**src/rtl/rotary_pkg.sv**
```systemverilog
// rotary_pkg
//   Shared definitions for the rotary encoder decoder: quadrature phase
//   encoding, sub-steps per detent, frequency width and the accumulator type.
package rotary_pkg;

    localparam int unsigned FREQ_W       = 2;
    localparam int unsigned DETENT_STEPS = 4;
    localparam int unsigned DEB_CNT_W    = 16;

    // Debounced {a,b} phase; clockwise order is 00 -> 01 -> 11 -> 10 -> 00.
    typedef enum logic [1:0] {
        PH_00 = 2'b00,
        PH_01 = 2'b01,
        PH_11 = 2'b11,
        PH_10 = 2'b10
    } phase_e;

    // Signed sub-step accumulator, only ever holds -4..+4.
    typedef logic signed [3:0] acc_t;

    function automatic phase_e phase_cw_next(input phase_e ph);
        phase_e nxt;
        case (ph)
            PH_00:   nxt = PH_01;
            PH_01:   nxt = PH_11;
            PH_11:   nxt = PH_10;
            default: nxt = PH_00;
        endcase
        return nxt;
    endfunction

    function automatic phase_e phase_ccw_next(input phase_e ph);
        phase_e nxt;
        case (ph)
            PH_00:   nxt = PH_10;
            PH_10:   nxt = PH_11;
            PH_11:   nxt = PH_01;
            default: nxt = PH_00;
        endcase
        return nxt;
    endfunction

endpackage

```
**src/rtl/rotary_debounce.sv**
```systemverilog
// rotary_debounce
//   Two-flop synchroniser followed by a stability debouncer for one encoder
//   channel. The debounced output follows the synchronised input only after
//   the two have differed on DEBOUNCE_CYCLES consecutive cycles.
// Ports:
//   clk    - system clock, rising edge
//   rst_n  - asynchronous active-low reset
//   din    - raw channel input, asynchronous to clk
//   dout   - debounced, clk-synchronous channel value
module rotary_debounce
    import rotary_pkg::*;
#(
    parameter int unsigned DEBOUNCE_CYCLES = 16
) (
    input  logic clk,
    input  logic rst_n,
    input  logic din,
    output logic dout
);

    localparam logic [DEB_CNT_W-1:0] CNT_LAST = DEB_CNT_W'(DEBOUNCE_CYCLES - 1);

    logic                 sync1_q, sync1_d;
    logic                 sync2_q, sync2_d;
    logic                 deb_q,   deb_d;
    logic [DEB_CNT_W-1:0] cnt_q,   cnt_d;

    always_comb begin
        sync1_d = din;
        sync2_d = sync1_q;
        deb_d   = deb_q;
        cnt_d   = '0;
        // Counter runs only while the synchronised and debounced values
        // disagree; any agreement restarts the stability window.
        if (sync2_q != deb_q) begin
            if (cnt_q == CNT_LAST) begin
                deb_d = sync2_q;
            end else begin
                cnt_d = cnt_q + 1'b1;
            end
        end
    end

    always_ff @(posedge clk or negedge rst_n) begin
        if (!rst_n) begin
            sync1_q <= 1'b0;
            sync2_q <= 1'b0;
            deb_q   <= 1'b0;
            cnt_q   <= '0;
        end else begin
            sync1_q <= sync1_d;
            sync2_q <= sync2_d;
            deb_q   <= deb_d;
            cnt_q   <= cnt_d;
        end
    end

    assign dout = deb_q;

endmodule

```
**src/rtl/rotary_encoder_decoder.sv**
```systemverilog
// rotary_encoder_decoder
//   Decodes a mechanical quadrature rotary encoder into single-cycle detent
//   pulses and a 2-bit frequency select. Each channel is synchronised and
//   debounced; four legal quadrature sub-steps in one direction ending at
//   phase 00 form one detent.
//   Build option: define ROTARY_WRAP_EN to make frequency wrap (3->0, 0->3);
//   by default it saturates at 0 and 3.
// Ports:
//   clk        - system clock, rising edge
//   rst_n      - asynchronous active-low reset
//   enc_a      - raw encoder channel A
//   enc_b      - raw encoder channel B
//   frequency  - registered frequency select
//   step_cw    - one-cycle pulse per clockwise detent
//   step_ccw   - one-cycle pulse per counter-clockwise detent
module rotary_encoder_decoder
    import rotary_pkg::*;
#(
    parameter int unsigned          DEBOUNCE_CYCLES = 16,
    parameter logic [FREQ_W-1:0]    FREQ_RESET      = 2'b00
) (
    input  logic              clk,
    input  logic              rst_n,
    input  logic              enc_a,
    input  logic              enc_b,
    output logic [FREQ_W-1:0] frequency,
    output logic              step_cw,
    output logic              step_ccw
);

    localparam acc_t ACC_CW_FULL  = acc_t'(DETENT_STEPS);
    localparam acc_t ACC_CCW_FULL = -ACC_CW_FULL;

    logic deb_a;
    logic deb_b;

    phase_e            phase_cur;
    phase_e            phase_q,    phase_d;
    acc_t              acc_q,      acc_d;
    acc_t              acc_nxt;
    logic              legal;
    logic [FREQ_W-1:0] freq_q,     freq_d;
    logic              step_cw_q,  step_cw_d;
    logic              step_ccw_q, step_ccw_d;

    rotary_debounce #(
        .DEBOUNCE_CYCLES (DEBOUNCE_CYCLES)
    ) u_deb_a (
        .clk   (clk),
        .rst_n (rst_n),
        .din   (enc_a),
        .dout  (deb_a)
    );

    rotary_debounce #(
        .DEBOUNCE_CYCLES (DEBOUNCE_CYCLES)
    ) u_deb_b (
        .clk   (clk),
        .rst_n (rst_n),
        .din   (enc_b),
        .dout  (deb_b)
    );

    assign phase_cur = phase_e'({deb_a, deb_b});

    always_comb begin
        phase_d    = phase_cur;
        acc_d      = acc_q;
        acc_nxt    = acc_q;
        legal      = 1'b0;
        freq_d     = freq_q;
        step_cw_d  = 1'b0;
        step_ccw_d = 1'b0;

        // phase_q is the debounced phase one cycle ago, so transitions are
        // judged here and the resulting step lands one cycle after phase 00.
        if (phase_cur != phase_q) begin
            if (phase_cur == phase_cw_next(phase_q)) begin
                legal   = 1'b1;
                acc_nxt = acc_q + 4'sd1;
            end else if (phase_cur == phase_ccw_next(phase_q)) begin
                legal   = 1'b1;
                acc_nxt = acc_q - 4'sd1;
            end

            if (!legal) begin
                // Both channels moved at once: direction unknown, drop progress.
                acc_d = '0;
            end else if (phase_cur == PH_00) begin
                acc_d = '0;
                if (acc_nxt == ACC_CW_FULL) begin
                    step_cw_d = 1'b1;
                end else if (acc_nxt == ACC_CCW_FULL) begin
                    step_ccw_d = 1'b1;
                end
            end else begin
                acc_d = acc_nxt;
            end
        end

`ifdef ROTARY_WRAP_EN
        if (step_cw_d) begin
            freq_d = freq_q + 1'b1;
        end else if (step_ccw_d) begin
            freq_d = freq_q - 1'b1;
        end
`else
        if (step_cw_d && (freq_q != '1)) begin
            freq_d = freq_q + 1'b1;
        end else if (step_ccw_d && (freq_q != '0)) begin
            freq_d = freq_q - 1'b1;
        end
`endif
    end

    always_ff @(posedge clk or negedge rst_n) begin
        if (!rst_n) begin
            phase_q    <= PH_00;
            acc_q      <= '0;
            freq_q     <= FREQ_RESET;
            step_cw_q  <= 1'b0;
            step_ccw_q <= 1'b0;
        end else begin
            phase_q    <= phase_d;
            acc_q      <= acc_d;
            freq_q     <= freq_d;
            step_cw_q  <= step_cw_d;
            step_ccw_q <= step_ccw_d;
        end
    end

    assign frequency = freq_q;
    assign step_cw   = step_cw_q;
    assign step_ccw  = step_ccw_q;

endmodule

```
**config.mk**
```make
export PLATFORM = ihp-sg13g2
export DESIGN_NAME = rotary_encoder_decoder
export DESIGN_NICKNAME = d
export VERILOG_FILES = /design/src/rtl/rotary_pkg.sv /design/src/rtl/rotary_debounce.sv /design/src/rtl/rotary_encoder_decoder.sv
export SDC_FILE = /design/constraint.sdc
export NUM_CORES = 1
export LEC_CHECK = 0
export ABC_AREA = 1
export BUFFER_PORTS_ARGS = -buffer_cell sg13g2_buf_2
export CAP_MARGIN = 25
export CORE_UTILIZATION = 60
export CTS_CLUSTER_DIAMETER = 100
export DETAILED_ROUTE_END_ITERATION = 10
export GPL_TIMING_DRIVEN = 0
export PLACE_DENSITY = 0.81
export SYNTH_ARGS = -nofsm -noshare
export SYNTH_HDL_FRONTEND = slang
export SYNTH_HIERARCHICAL = 1
export SYNTH_SLANG_ARGS = --single-unit
```
**constraint.sdc**
```tcl
create_clock -name clk -period 1.5 [get_ports clk]
set_input_delay 0.3 -clock clk [delete_from_list [all_inputs] [get_ports clk]]
set_output_delay 0.3 -clock clk [all_outputs]
set_load 0.02 [all_outputs]
```
Word-level counts from Yosys, hierarchy flattened
Cells that the tools add are included.
{ "classes": {"add_sub_neg": 6, "mux": 28, "n_eq_ne": 13, "reduce_logical": 8} }
{ "ops": {"columns": ["cell", "count"], "rows": [
  ["$mux 16", 4],
  ["$add 16x1->16 const B", 2],
  ["$eq 16x4->1 const B", 2],
  ["$mux 4", 5],
  ["$mux 1", 12],
  ["$pmux 2 s3", 2],
  ["$mux 2", 5],
  ["$add 4x2->4 const B", 1],
  ["$eq 2x2->1", 2],
  ["$eq 2x2->1 const B", 2],
  ["$eq 4x3->1 const B", 1],
  ["$eq 4x4->1 const B", 1],
  ["$logic_not 2->1", 2],
  ["$reduce_and 2->1", 2],
  ["$reduce_bool 2->1", 2],
  ["$sub 4x2->4 const B", 1],
  ["$add 2x1->2 const B", 1],
  ["$eq 2x1->1 const B", 1],
  ["$logic_and 1x1->1", 2],
  ["$ne 1x1->1", 2],
  ["$ne 2x2->1", 1],
  ["$ne 2x2->1 const B", 1],
  ["$sub 2x1->2 const B", 1]
]} }
{ "word_totals": {"ff_bits": 48, "out_inout_bits": 4, "elab_cells": 68, "input_bits": 4} }

Depth between registers and ports, before layout
Gate-level depths: netlist (run 1).
{ "logic_depth": {"word_depth": 19, "depth_mapped": 12, "ltp_nobuf": 12} }

By module
The synthesis (run 1) kept the hierarchy.
{ "modules_own_cells": {"columns": ["module", "cells_per_inst", "instances", "area_each_um2"], "rows": [
  ["rotary_debounce", 85, 2, 1518.7],
  ["rotary_encoder_decoder", 69, 1, 1032.4]
]} }

Worst setup path before layout (run 1)
OpenSTA, ideal clock, no wires.
{ "synth_path": {"kind": "flip-flop to flip-flop", "from": "register u_deb_a.cnt_q[0]", "to": "register u_deb_a.cnt_q[15]", "setup_ns": 0.120, "arrival_time_ns": 1.220, "stages_incl_launch_ff": 10, "required_time_ns": 1.380, "n_path_buf": 0, "slack_ns": 0.160, "cell_sequence": "dfrbpq_1 nand2_2 nor3_2 nand4_1 nor3_2 nand4_1 nor3_2 nand2_2 nand2b_2 nor2b_2"} }
{ "synth_via": {"elab_chain_len": 3} }
{ "synth_lines": {"columns": ["item", "line_no", "rtl"], "rows": [
  ["start: declaration", "rotary_debounce.sv:26", "logic [DEB_CNT_W-1:0] cnt_q, cnt_d;"],
  ["start signal: assignment", "rotary_debounce.sv:54", "cnt_q <= cnt_d;"],
  ["$add 16x1->16 or $eq 16x4->1 (tied branches)", "rotary_debounce.sv:39, rotary_debounce.sv:36", null],
  ["$mux 16 *", "rotary_debounce.sv:36", "if (cnt_q == CNT_LAST) begin"],
  ["$mux 16 *", "rotary_debounce.sv:35", "if (sync2_q != deb_q) begin"],
  ["net u_deb_a.cnt_d[15]", "rotary_debounce.sv:26", null]
]} }
Mark *: on every way through the listed nets, which the timed path passes. The rest lies on a longest branch.
A chain may end at the register's enable or synchronous reset.

Worst setup path after layout (run 1)
{ "layout_path": {"from": "register u_deb_b.cnt_q[1]", "to": "register u_deb_b.cnt_q[15]"} }
{ "layout_via": {"elab_chain_len": 3} }
{ "layout_lines": {"columns": ["item", "line_no"], "rows": [
  ["start: declaration", "rotary_debounce.sv:26"],
  ["start signal: assignment", "rotary_debounce.sv:54"],
  ["$add 16x1->16 or $eq 16x4->1 (tied branches)", "rotary_debounce.sv:39, rotary_debounce.sv:36"],
  ["$mux 16 *", "rotary_debounce.sv:36"],
  ["$mux 16 *", "rotary_debounce.sv:35"],
  ["net u_deb_b.cnt_d[15]", "rotary_debounce.sv:26"]
]} }
Marked as above.

==> flow_summary.html, run 1 <==
<table>
<tr><th>Metric</th><th>Value</th></tr>
<tr><th colspan="2">Setup path</th></tr>
<tr><td>Highest net fanout along the worst path</td><td>4</td></tr>
<tr><td>Endpoint of the worst register-to-register path</td><td>u_deb_b/cnt_q[15]</td></tr>
<tr><td>Maximum cell stage delay along the critical path</td><td>0.22 ns</td></tr>
<tr><td>Cell-by-cell listing of the critical path</td><td>nand2_2 &gt; nor3_2 &gt; nand4_1 &gt; nor3_2 &gt; nand4_1 &gt; nor3_2 &gt; nand2_2 &gt; nand2b_2 &gt; nor2b_2</td></tr>
<tr><td>Crit path max-delay cell type</td><td>sg13g2_nand4_1</td></tr>
<tr><td>Delay-heaviest family, CP</td><td>simple AND/OR/NAND/NOR gates</td></tr>
<tr><td>Critical Path End Type</td><td>flip-flop</td></tr>
<tr><td>Crit-path most repeated cell</td><td>sg13g2_nor3_2</td></tr>
<tr><td>RR Startpoint</td><td>u_deb_b/cnt_q[1]</td></tr>
<tr><td>CP arrival</td><td>1.59 ns</td></tr>
<tr><td>Kind of launch point of the worst setup path</td><td>flip-flop</td></tr>
<tr><td>Critical path start-end classification</td><td>reg2reg</td></tr>
<tr><td>Buffers and inverters on the worst path</td><td>0</td></tr>
<tr><td>Flop2flop setup slack</td><td>0.009 ns</td></tr>
<tr><td>Data required time of the worst path</td><td>1.60 ns</td></tr>
<tr><td>Crit. path cell count</td><td>9</td></tr>
<tr><td>Cell depth of the worst flop-to-flop path</td><td>9</td></tr>
<tr><th colspan="2">Clocking</th></tr>
<tr><td>Post-CTS clock slew at the launch and capture registers of the worst setup and hold paths</td><td>0.04 ns</td></tr>
<tr><td>TritonCTS buffer count</td><td>9</td></tr>
<tr><td>Maximum clock path buffer count</td><td>2</td></tr>
<tr><td>Clk Tree Root Cell</td><td>sg13g2_buf_4</td></tr>
<tr><td>Depth of the CTS H-tree</td><td>3</td></tr>
<tr><td>Hold buffer count at CTS</td><td>0</td></tr>
<tr><td>Insertion delay to the later sink of the worst-skew pair</td><td>0.22 ns</td></tr>
<tr><td>TritonCTS clock tree</td><td>built</td></tr>
<tr><td>Clock Sinks</td><td>48</td></tr>
<tr><th colspan="2">Timing</th></tr>
<tr><td>Max transition margin</td><td>90.09%</td></tr>
<tr><td>Final critical delay including setup and external delays</td><td>1.491 ns</td></tr>
<tr><td>Total count of hold-check failures in the final report</td><td>0</td></tr>
<tr><td>Fin Clk Skew</td><td>0.006178 ns</td></tr>
<tr><td>Max-fanout violation count</td><td>0</td></tr>
<tr><td>Fin worst setup slack</td><td>0.009470 ns</td></tr>
<tr><td>Final max-slew violation count</td><td>0</td></tr>
<tr><td>Fmax</td><td>0.6709 GHz</td></tr>
<tr><td>Post-route fraction of the period consumed by the critical path</td><td>99.37%</td></tr>
<tr><td>RSZ-0062 raised after global routing</td><td>yes</td></tr>
<tr><td>Worst-margin pin slew</td><td>0.2486 ns</td></tr>
<tr><td>Setup-violating endpoint count in the final report</td><td>0</td></tr>
<tr><td>Total negative slack for setup checks</td><td>0 ns</td></tr>
<tr><th colspan="2">Place</th></tr>
<tr><td>Number of cells after detailed placement</td><td>258</td></tr>
<tr><td>Number of buffers inserted by port buffering</td><td>7</td></tr>
<tr><td>Area after detailed placement</td><td>4220 µm²</td></tr>
<tr><td>Placed wire-length estimate</td><td>3.788 mm</td></tr>
<tr><td>Final estimated routing congestion in global placement</td><td>0.4558</td></tr>
<tr><td>Setup slack after placement</td><td>-0.05864 ns</td></tr>
<tr><th colspan="2">Worst hold path</th></tr>
<tr><td>Worst min-delay path endpoint</td><td>u_deb_b/sync1_q</td></tr>
<tr><td>Hold WC Path Type</td><td>in2reg</td></tr>
<tr><td>Cells on Worst Hold Path</td><td>1</td></tr>
<tr><td>Launch instance of the worst min-delay path</td><td>enc_b</td></tr>
<tr><th colspan="2">Route</th></tr>
<tr><td>Drt initial violations</td><td>46</td></tr>
<tr><td>Count of antenna-violating nets left after detailed routing</td><td>0</td></tr>
<tr><td>Total routed wirelength</td><td>5.253 mm</td></tr>
<tr><td>Length of routed wiring on Metal2</td><td>2.804 mm</td></tr>
<tr><td>Metal3 Routed Length</td><td>2.308 mm</td></tr>
<tr><td>Total via count after detailed routing</td><td>1,654</td></tr>
<tr><td>Number of search-and-repair iterations in the first detailed-routing pass</td><td>4</td></tr>
<tr><td>Post-DR vias/cell</td><td>5.865</td></tr>
<tr><td>Metal4 WL post-DR</td><td>140 µm</td></tr>
<tr><td>Routed wire per std cell</td><td>18.63 µm</td></tr>
<tr><td>DRC violations left</td><td>0</td></tr>
<tr><th colspan="2">Power</th></tr>
<tr><td>Power density over the cells</td><td>506.0 nW/µm²</td></tr>
<tr><td>IR Drop Worst-Case VDD</td><td>4454 µV</td></tr>
<tr><td>Static leakage</td><td>150.1 nW</td></tr>
<tr><th colspan="2">Synth</th></tr>
<tr><td>Synthesized cell area</td><td>4070 µm²</td></tr>
<tr><td>Synthesized netlist net count</td><td>243</td></tr>
<tr><td>Syn avg cell area</td><td>17.03 µm²</td></tr>
<tr><td>Synth top cells by count</td><td>sg13g2_dfrbpq_1 (48), sg13g2_nor2_1 (30), sg13g2_inv_1 (28)</td></tr>
<tr><td>Seq/Total Area, Yosys</td><td>57.78%</td></tr>
<tr><td>Top cells by area, synth</td><td>sg13g2_dfrbpq_1 (58%), sg13g2_nor2_1 (5.3%), sg13g2_nand2_1 (4.8%)</td></tr>
<tr><td>Number of warnings reported in the yosys synthesis log</td><td>5</td></tr>
<tr><td>Dominant cell by count in the synthesized netlist</td><td>sg13g2_dfrbpq_1</td></tr>
<tr><td>Dominant synthesized flop cell</td><td>sg13g2_dfrbpq_1</td></tr>
<tr><td>Most area-hungry cell type in the Yosys netlist</td><td>sg13g2_dfrbpq_1</td></tr>
<tr><td>Flop and latch count out of synthesis</td><td>48</td></tr>
<tr><td>Proportion of netlist area held by the largest area contributor</td><td>57.78%</td></tr>
<tr><td>Post-synthesis instance total</td><td>239</td></tr>
<tr><td>Number of unique standard cell types used by synthesis</td><td>25</td></tr>
<tr><th colspan="2">Global routing</th></tr>
<tr><td>GR Util All Layers</td><td>5.505%</td></tr>
<tr><td>Grt ovf</td><td>0</td></tr>
<tr><td>Vias in the first global route</td><td>1,637</td></tr>
<tr><td>Wire length of the first global-routing pass</td><td>8.704 mm</td></tr>
<tr><td>Number of antenna violations at the first check in global routing</td><td>0</td></tr>
<tr><td>Pin count of the biggest net entering global routing</td><td>9</td></tr>
<tr><th colspan="2">Status</th></tr>
<tr><td>Result of the run</td><td>completed</td></tr>
<tr><th colspan="2">Cells and area</th></tr>
<tr><td>Fraction of final layout cells sized beyond drive strength 1</td><td>17.38%</td></tr>
<tr><td>Synth-to-layout area growth</td><td>9.987%</td></tr>
<tr><td>Final Net Count</td><td>288</td></tr>
<tr><td>Count of fill cells added during filler insertion</td><td>299</td></tr>
<tr><td>Design area</td><td>4476 µm²</td></tr>
<tr><td>Antenna Diode Count</td><td>0</td></tr>
<tr><td>Number of standard cells in the layout, taps in and fillers out</td><td>282</td></tr>
<tr><th colspan="2">Job</th></tr>
<tr><td>Max-capacitance violation count</td><td>0</td></tr>
<tr><th colspan="2">Floorplanning</th></tr>
<tr><td>Vertical die dimension</td><td>117.4 µm</td></tr>
<tr><td>Num ports</td><td>8</td></tr>
<tr><td>Number of well taps</td><td>0</td></tr>
<tr><td>Effective utilization at floorplan</td><td>62.46%</td></tr>
<tr><td>Row cnt</td><td>21</td></tr>
<tr><td>X dimension of the die</td><td>117.4 µm</td></tr>
<tr><td>Full die area</td><td>13,770 µm²</td></tr>
<tr><td>Area inside the core boundary</td><td>6516 µm²</td></tr>
</table>
## metal layers
metal,vias to the layer above,part of all wire (%),global-route usage (%)
Metal1,904,-,-
Metal2,722,53,13.61
Metal3,28,44,8.981
Metal4,0,2.7,0
Metal5,-,0,0
## through the flow
stage          hold slack (ns)  total power, mW  util, %
2_1_floorplan           0.1836            1.785        -
3_3_place_gp            0.1853            1.806    63.44
3_5_place_dp            0.1892            1.816    64.77
4_1_cts                 0.1525            2.275    67.00
5_1_grt                 0.1411            2.330    68.70
6_report                0.1663            2.265    68.70
## worst max-delay path by stage
stage                     startpoint                end  slack [ns]
detailed placement  u_deb_a/cnt_q[0]  u_deb_a/cnt_q[15]       -0.06
CTS                 u_deb_a/cnt_q[0]  u_deb_a/cnt_q[15]       0.001
global placement    u_deb_b/cnt_q[0]  u_deb_b/cnt_q[15]       -0.03
finish              u_deb_b/cnt_q[1]  u_deb_b/cnt_q[15]       0.009
floorplan           u_deb_a/cnt_q[0]  u_deb_a/cnt_q[15]        0.16
global route        u_deb_b/cnt_q[1]  u_deb_b/cnt_q[15]       -0.12
## registers in the layout (all words and copies together) (netlist names), 2 cells and up
| signal | count |
|---|---|
| u_deb_b/cnt_q | 16 |
| frequency | 2 |
| phase_q | 2 |
| u_deb_a/cnt_q | 16 |
| acc_q | 4 |
## placed cells by master (no fill, tap or decap), types with 3 or more instances in the layout
master / n
sg13g2_dfrbpq_1: 44
sg13g2_nor2_1: 30
sg13g2_inv_1: 28
sg13g2_buf_1: 28
sg13g2_nand2_1: 27
sg13g2_nor3_1: 19
sg13g2_nand2_2: 10
sg13g2_buf_4: 9
sg13g2_nand3_1: 8
sg13g2_nor3_2: 8
sg13g2_o21ai_1: 8
sg13g2_buf_2: 8
sg13g2_nor4_1: 8
sg13g2_nor2b_1: 7
sg13g2_nand4_1: 6
sg13g2_and2_1: 6
sg13g2_xnor2_1: 4
sg13g2_xor2_1: 4
sg13g2_dfrbpq_2: 4
sg13g2_nor2b_2: 3
## logic make-up after synthesis
group	Yosys count	synth area share [%]
and+or+nand+nor	139	31.61
DFF	48	57.78
buffers and inverters	31	4.280
AOI/OAI and AO/OA	11	2.586
xor gates and xnor gates	8	2.853
muxes	2	0.8917
## timing repair
| item | CTS | global route |
|---|---|---|
| gates resized for setup | 0 | 5 |
| setup endpoints to repair | 4 | 7 |
| setup buffers | 2 | 13 |
| pin swaps | 2 | 14 |
## power by group
part / switching, mW / total, mW / internal, mW
clock: 0.246 / 0.467 / 0.220
sequential: 0.00541 / 1.75 / 1.74
combinational: 0.0353 / 0.0507 / 0.0154
## layout make-up
cell class                 count  area, µm²  area share [%]
inverter                      29      159.7           3.567
timing repair buffer          34      261.3           5.837
buffer                         2      14.52          0.3243
clock buffer                   9      130.6           2.919
multi-input combinational    160       1551           34.66
sequential                    48       2359           52.70
No activity file was read; power rests on OpenSTA's default activity.
==> run 2: changes to the inputs <==
--- a/config.mk
+++ b/config.mk
@@ -8,11 +8,10 @@
 export ABC_AREA = 1
 export BUFFER_PORTS_ARGS = -buffer_cell sg13g2_buf_2
 export CAP_MARGIN = 25
-export CORE_UTILIZATION = 60
+export CORE_UTILIZATION = 50
 export CTS_CLUSTER_DIAMETER = 100
 export DETAILED_ROUTE_END_ITERATION = 10
-export GPL_TIMING_DRIVEN = 0
-export PLACE_DENSITY = 0.81
+export PLACE_DENSITY = 0.69
 export SYNTH_ARGS = -nofsm -noshare
 export SYNTH_HDL_FRONTEND = slang
 export SYNTH_HIERARCHICAL = 1
==> flow_summary.html, run 2 (synthesis results as in run 1) <==
<table>
<tr><th>Metric</th><th>Value</th></tr>
<tr><th colspan="2">Status</th></tr>
<tr><td>Result of the run</td><td>completed</td></tr>
<tr><th colspan="2">Timing</th></tr>
<tr><td>Post-route fraction of the period consumed by the critical path</td><td>92.80% (-6.6 points)</td></tr>
<tr><td>Fmax</td><td>0.7184 GHz (+7.1%)</td></tr>
<tr><td>Max-fanout violation count</td><td>0 (unchanged)</td></tr>
<tr><td>Final critical delay including setup and external delays</td><td>1.392 ns (-0.09855 ns)</td></tr>
<tr><td>Total count of hold-check failures in the final report</td><td>0 (unchanged)</td></tr>
<tr><td>Fin Clk Skew</td><td>0.004628 ns (-0.001549 ns)</td></tr>
<tr><td>Worst-margin pin slew</td><td>0.2490 ns (+0.0003743 ns)</td></tr>
<tr><td>RSZ-0062 raised after global routing</td><td>yes</td></tr>
<tr><td>Max transition margin</td><td>90.07% (about the same)</td></tr>
<tr><td>Tightest hold margin</td><td>0.1555 ns (-0.01075 ns)</td></tr>
<tr><td>Setup-violating endpoint count in the final report</td><td>0 (unchanged)</td></tr>
<tr><td>Final max-slew violation count</td><td>0 (unchanged)</td></tr>
<tr><th colspan="2">Global routing</th></tr>
<tr><td>Grt ovf</td><td>0 (unchanged)</td></tr>
<tr><td>Wire length of the first global-routing pass</td><td>8.236 mm (-5.4%)</td></tr>
<tr><td>Pin count of the biggest net entering global routing</td><td>9 (unchanged)</td></tr>
<tr><td>Vias in the first global route</td><td>1,561 (-4.6%)</td></tr>
<tr><td>Number of antenna violations at the first check in global routing</td><td>0 (unchanged)</td></tr>
<tr><td>GR Util All Layers</td><td>4.785% (-0.72 points)</td></tr>
<tr><th colspan="2">Cells and area</th></tr>
<tr><td>Commonest non-fill, non-tap cell in the layout</td><td>sg13g2_dfrbpq_1</td></tr>
<tr><td>Synth-to-layout area growth</td><td>7.980%</td></tr>
<tr><td>Top library cells by usage in the layout, fill and taps aside</td><td>sg13g2_dfrbpq_1 (47), sg13g2_nor2_1 (30), sg13g2_inv_1 (28), sg13g2_nand2_1 (27), sg13g2_nor3_1 (20)</td></tr>
<tr><td>Count of fill cells added during filler insertion</td><td>442 (+48%)</td></tr>
<tr><td>Fraction of final layout cells sized beyond drive strength 1</td><td>17.28% (-0.096 points)</td></tr>
<tr><td>Final core utilization</td><td>56.31% (-12 points)</td></tr>
<tr><td>Final Net Count</td><td>278 (-3.5%)</td></tr>
<tr><td>Largest registers</td><td>u_deb_a/cnt_q (16), u_deb_b/cnt_q (16), acc_q (4)</td></tr>
<tr><td>Storage cell area</td><td>2353 µm² (-0.23%)</td></tr>
<tr><td>Multi-input logic area</td><td>1544 µm² (-0.47%)</td></tr>
<tr><td>Antenna Diode Count</td><td>0 (unchanged)</td></tr>
<tr><th colspan="2">Power</th></tr>
<tr><td>Combinational group share of total power</td><td>2.0% (-0.2 points)</td></tr>
<tr><td>Static leakage</td><td>227.5 nW (+52%)</td></tr>
<tr><td>Sw Share</td><td>13.26% (+0.58 points)</td></tr>
<tr><td>Power density over the cells</td><td>517.5 nW/µm² (+2.3%)</td></tr>
<tr><td>IR Drop Worst-Case VDD</td><td>5000 µV (+12%)</td></tr>
<tr><td>Clock power frac</td><td>21.3% (+0.7 points)</td></tr>
<tr><td>Share of total power in sequential cells</td><td>76.7% (-0.4 points)</td></tr>
<tr><td>Internal power of the cells</td><td>1.972 mW (-0.26%)</td></tr>
<tr><td>P_sw</td><td>0.3014 mW (+5.0%)</td></tr>
<tr><th colspan="2">Setup path</th></tr>
<tr><td>Critical Path End Type</td><td>flip-flop</td></tr>
<tr><td>Highest net fanout along the worst path</td><td>4 (unchanged)</td></tr>
<tr><td>Delay-heaviest family, CP</td><td>simple AND/OR/NAND/NOR gates</td></tr>
<tr><td>Cell-by-cell listing of the critical path</td><td>nand2_2 &gt; nor3_2 &gt; nand4_1 &gt; nor3_2 &gt; nand4_1 &gt; nor3_2 &gt; nand2_2 &gt; nand2b_2 &gt; nor2b_2</td></tr>
<tr><td>CP arrival</td><td>1.50 ns (-0.09 ns)</td></tr>
<tr><td>Critical path start-end classification</td><td>reg2reg</td></tr>
<tr><td>Crit-path most repeated cell</td><td>sg13g2_nor3_2</td></tr>
<tr><td>Maximum cell stage delay along the critical path</td><td>0.21 ns (about the same)</td></tr>
<tr><td>Buffers and inverters on the worst path</td><td>0 (unchanged)</td></tr>
<tr><td>Data required time of the worst path</td><td>1.61 ns (about the same)</td></tr>
<tr><td>Kind of launch point of the worst setup path</td><td>flip-flop</td></tr>
<tr><td>Crit path max-delay cell type</td><td>sg13g2_nand4_1</td></tr>
<tr><th colspan="2">Floorplanning</th></tr>
<tr><td>Effective utilization at floorplan</td><td>52.15% (-10 points)</td></tr>
<tr><td>Num ports</td><td>8 (unchanged)</td></tr>
<tr><td>Full die area</td><td>15,680 µm² (+14%)</td></tr>
<tr><td>Vertical die dimension</td><td>125.2 µm (+6.7%)</td></tr>
<tr><td>Number of well taps</td><td>0 (unchanged)</td></tr>
<tr><td>X dimension of the die</td><td>125.2 µm (+6.7%)</td></tr>
<tr><td>Area inside the core boundary</td><td>7804 µm² (+20%)</td></tr>
<tr><td>Row cnt</td><td>23 (+9.5%)</td></tr>
<tr><th colspan="2">Clocking</th></tr>
<tr><td>TritonCTS buffer count</td><td>9 (unchanged)</td></tr>
<tr><td>Maximum clock path buffer count</td><td>2 (unchanged)</td></tr>
<tr><td>Depth of the CTS H-tree</td><td>3 (unchanged)</td></tr>
<tr><td>Clock Sinks</td><td>48 (unchanged)</td></tr>
<tr><td>Hold buffer count at CTS</td><td>0 (unchanged)</td></tr>
<tr><td>TritonCTS clock tree</td><td>built</td></tr>
<tr><td>Clk Tree Root Cell</td><td>sg13g2_buf_4</td></tr>
<tr><td>Post-CTS clock slew at the launch and capture registers of the worst setup and hold paths</td><td>0.05 ns (about the same)</td></tr>
<tr><td>Insertion delay to the later sink of the worst-skew pair</td><td>0.23 ns (about the same)</td></tr>
<tr><th colspan="2">Job</th></tr>
<tr><td>Max-capacitance violation count</td><td>0 (unchanged)</td></tr>
<tr><th colspan="2">Route</th></tr>
<tr><td>Total via count after detailed routing</td><td>1,548 (-6.4%)</td></tr>
<tr><td>Count of antenna-violating nets left after detailed routing</td><td>0 (unchanged)</td></tr>
<tr><td>DRC violations left</td><td>0 (unchanged)</td></tr>
<tr><td>Metal4 WL post-DR</td><td>41 µm (-71%)</td></tr>
<tr><td>Number of search-and-repair iterations in the first detailed-routing pass</td><td>4 (unchanged)</td></tr>
<tr><td>Metal3 Routed Length</td><td>2.258 mm (-2.2%)</td></tr>
<tr><td>Post-DR vias/cell</td><td>5.691 (-3.0%)</td></tr>
<tr><td>Drt initial violations</td><td>28 (-39%)</td></tr>
<tr><td>Total routed wirelength</td><td>4.930 mm (-6.1%)</td></tr>
<tr><td>Routed wire per std cell</td><td>18.13 µm (-2.7%)</td></tr>
<tr><td>Length of routed wiring on Metal2</td><td>2.629 mm (-6.2%)</td></tr>
<tr><th colspan="2">Place</th></tr>
<tr><td>Number of buffers inserted by port buffering</td><td>7 (unchanged)</td></tr>
<tr><td>Placed wire-length estimate</td><td>3.678 mm (-2.9%)</td></tr>
<tr><td>Final estimated routing congestion in global placement</td><td>0.4518 (-0.88%)</td></tr>
<tr><th colspan="2">Worst hold path</th></tr>
<tr><td>Hold WC Path Type</td><td>in2reg</td></tr>
</table>
[run 2: cell count changes in the layout (fill, tap and decap cells not counted), sizes merged]
cell  delta
buf     -10
[run 2: path summary, 6_finish.rpt]
kind	from	to	slack, ns	cells past startpoint
worst max-delay path	u_deb_a/cnt_q[1]	u_deb_a/cnt_q[15]	0.11	9
worst min-delay path	enc_b	u_deb_b/sync1_q	0.16	1
worst max register to register	u_deb_a/cnt_q[1]	u_deb_a/cnt_q[15]	0.11	9
worst min register to register	u_deb_a/sync1_q	u_deb_a/sync2_q	0.19	0
max in group asynchronous	rst_n	u_deb_b/cnt_q[6]	0.83	3
min in group asynchronous	rst_n	u_deb_b/cnt_q[12]	0.29	1
[run 2: metrics by stage]
step | TNS (ns) | cells | power (mW) | setup WS, ns | instance area, µm²
after floorplan | 0 | 239 | 1.785 | 0.1600 | 4070
after global placement | 0 | 258 | 1.811 | 0.1803 | 4224
after detailed placement | 0 | 258 | 1.812 | 0.09674 | 4224
after CTS | 0 | 267 | 2.288 | 0.08948 | 4355
after global routing | -0.003401 | 272 | 2.332 | -0.003401 | 4394
final | 0 | 272 | 2.274 | 0.1080 | 4394
[run 2: what timing repair did]
| item | 4_1_cts | 5_1_grt |
|---|---|---|
| setup endpoints to repair | 0 | 4 |
| setup buffers | 0 | 5 |
| resized for setup | 0 | 1 |
[run 2: power by group through the flow]
stage	combinational [mW]	clock, mW	sequential (mW)
final	0.0445	0.485	1.74
after global routing	0.0507	0.539	1.74
after CTS	0.0457	0.499	1.74
after detailed placement	0.0455	0	1.77
after global placement	0.0444	0	1.77
after floorplan	0.0181	0	1.77
[run 2: final cells by class]
type	instances	area share, %
timing repair buffer	26	4.707
clock buffer	9	2.973
inverter	29	3.633
sequential	48	53.55
multi-input combinational	160	35.14
[run 2: routing by layer]
| layer | global-route usage [%] | vias to the layer above | part of all wire [%] |
|---|---|---|---|
| Metal5 | 0 | - | 0 |
| Metal2 | 11.84 | 648 | 53 |
| Metal3 | 7.787 | 11 | 46 |
| Metal4 | 0 | 0 | 0.83 |
| Metal1 | - | 889 | - |
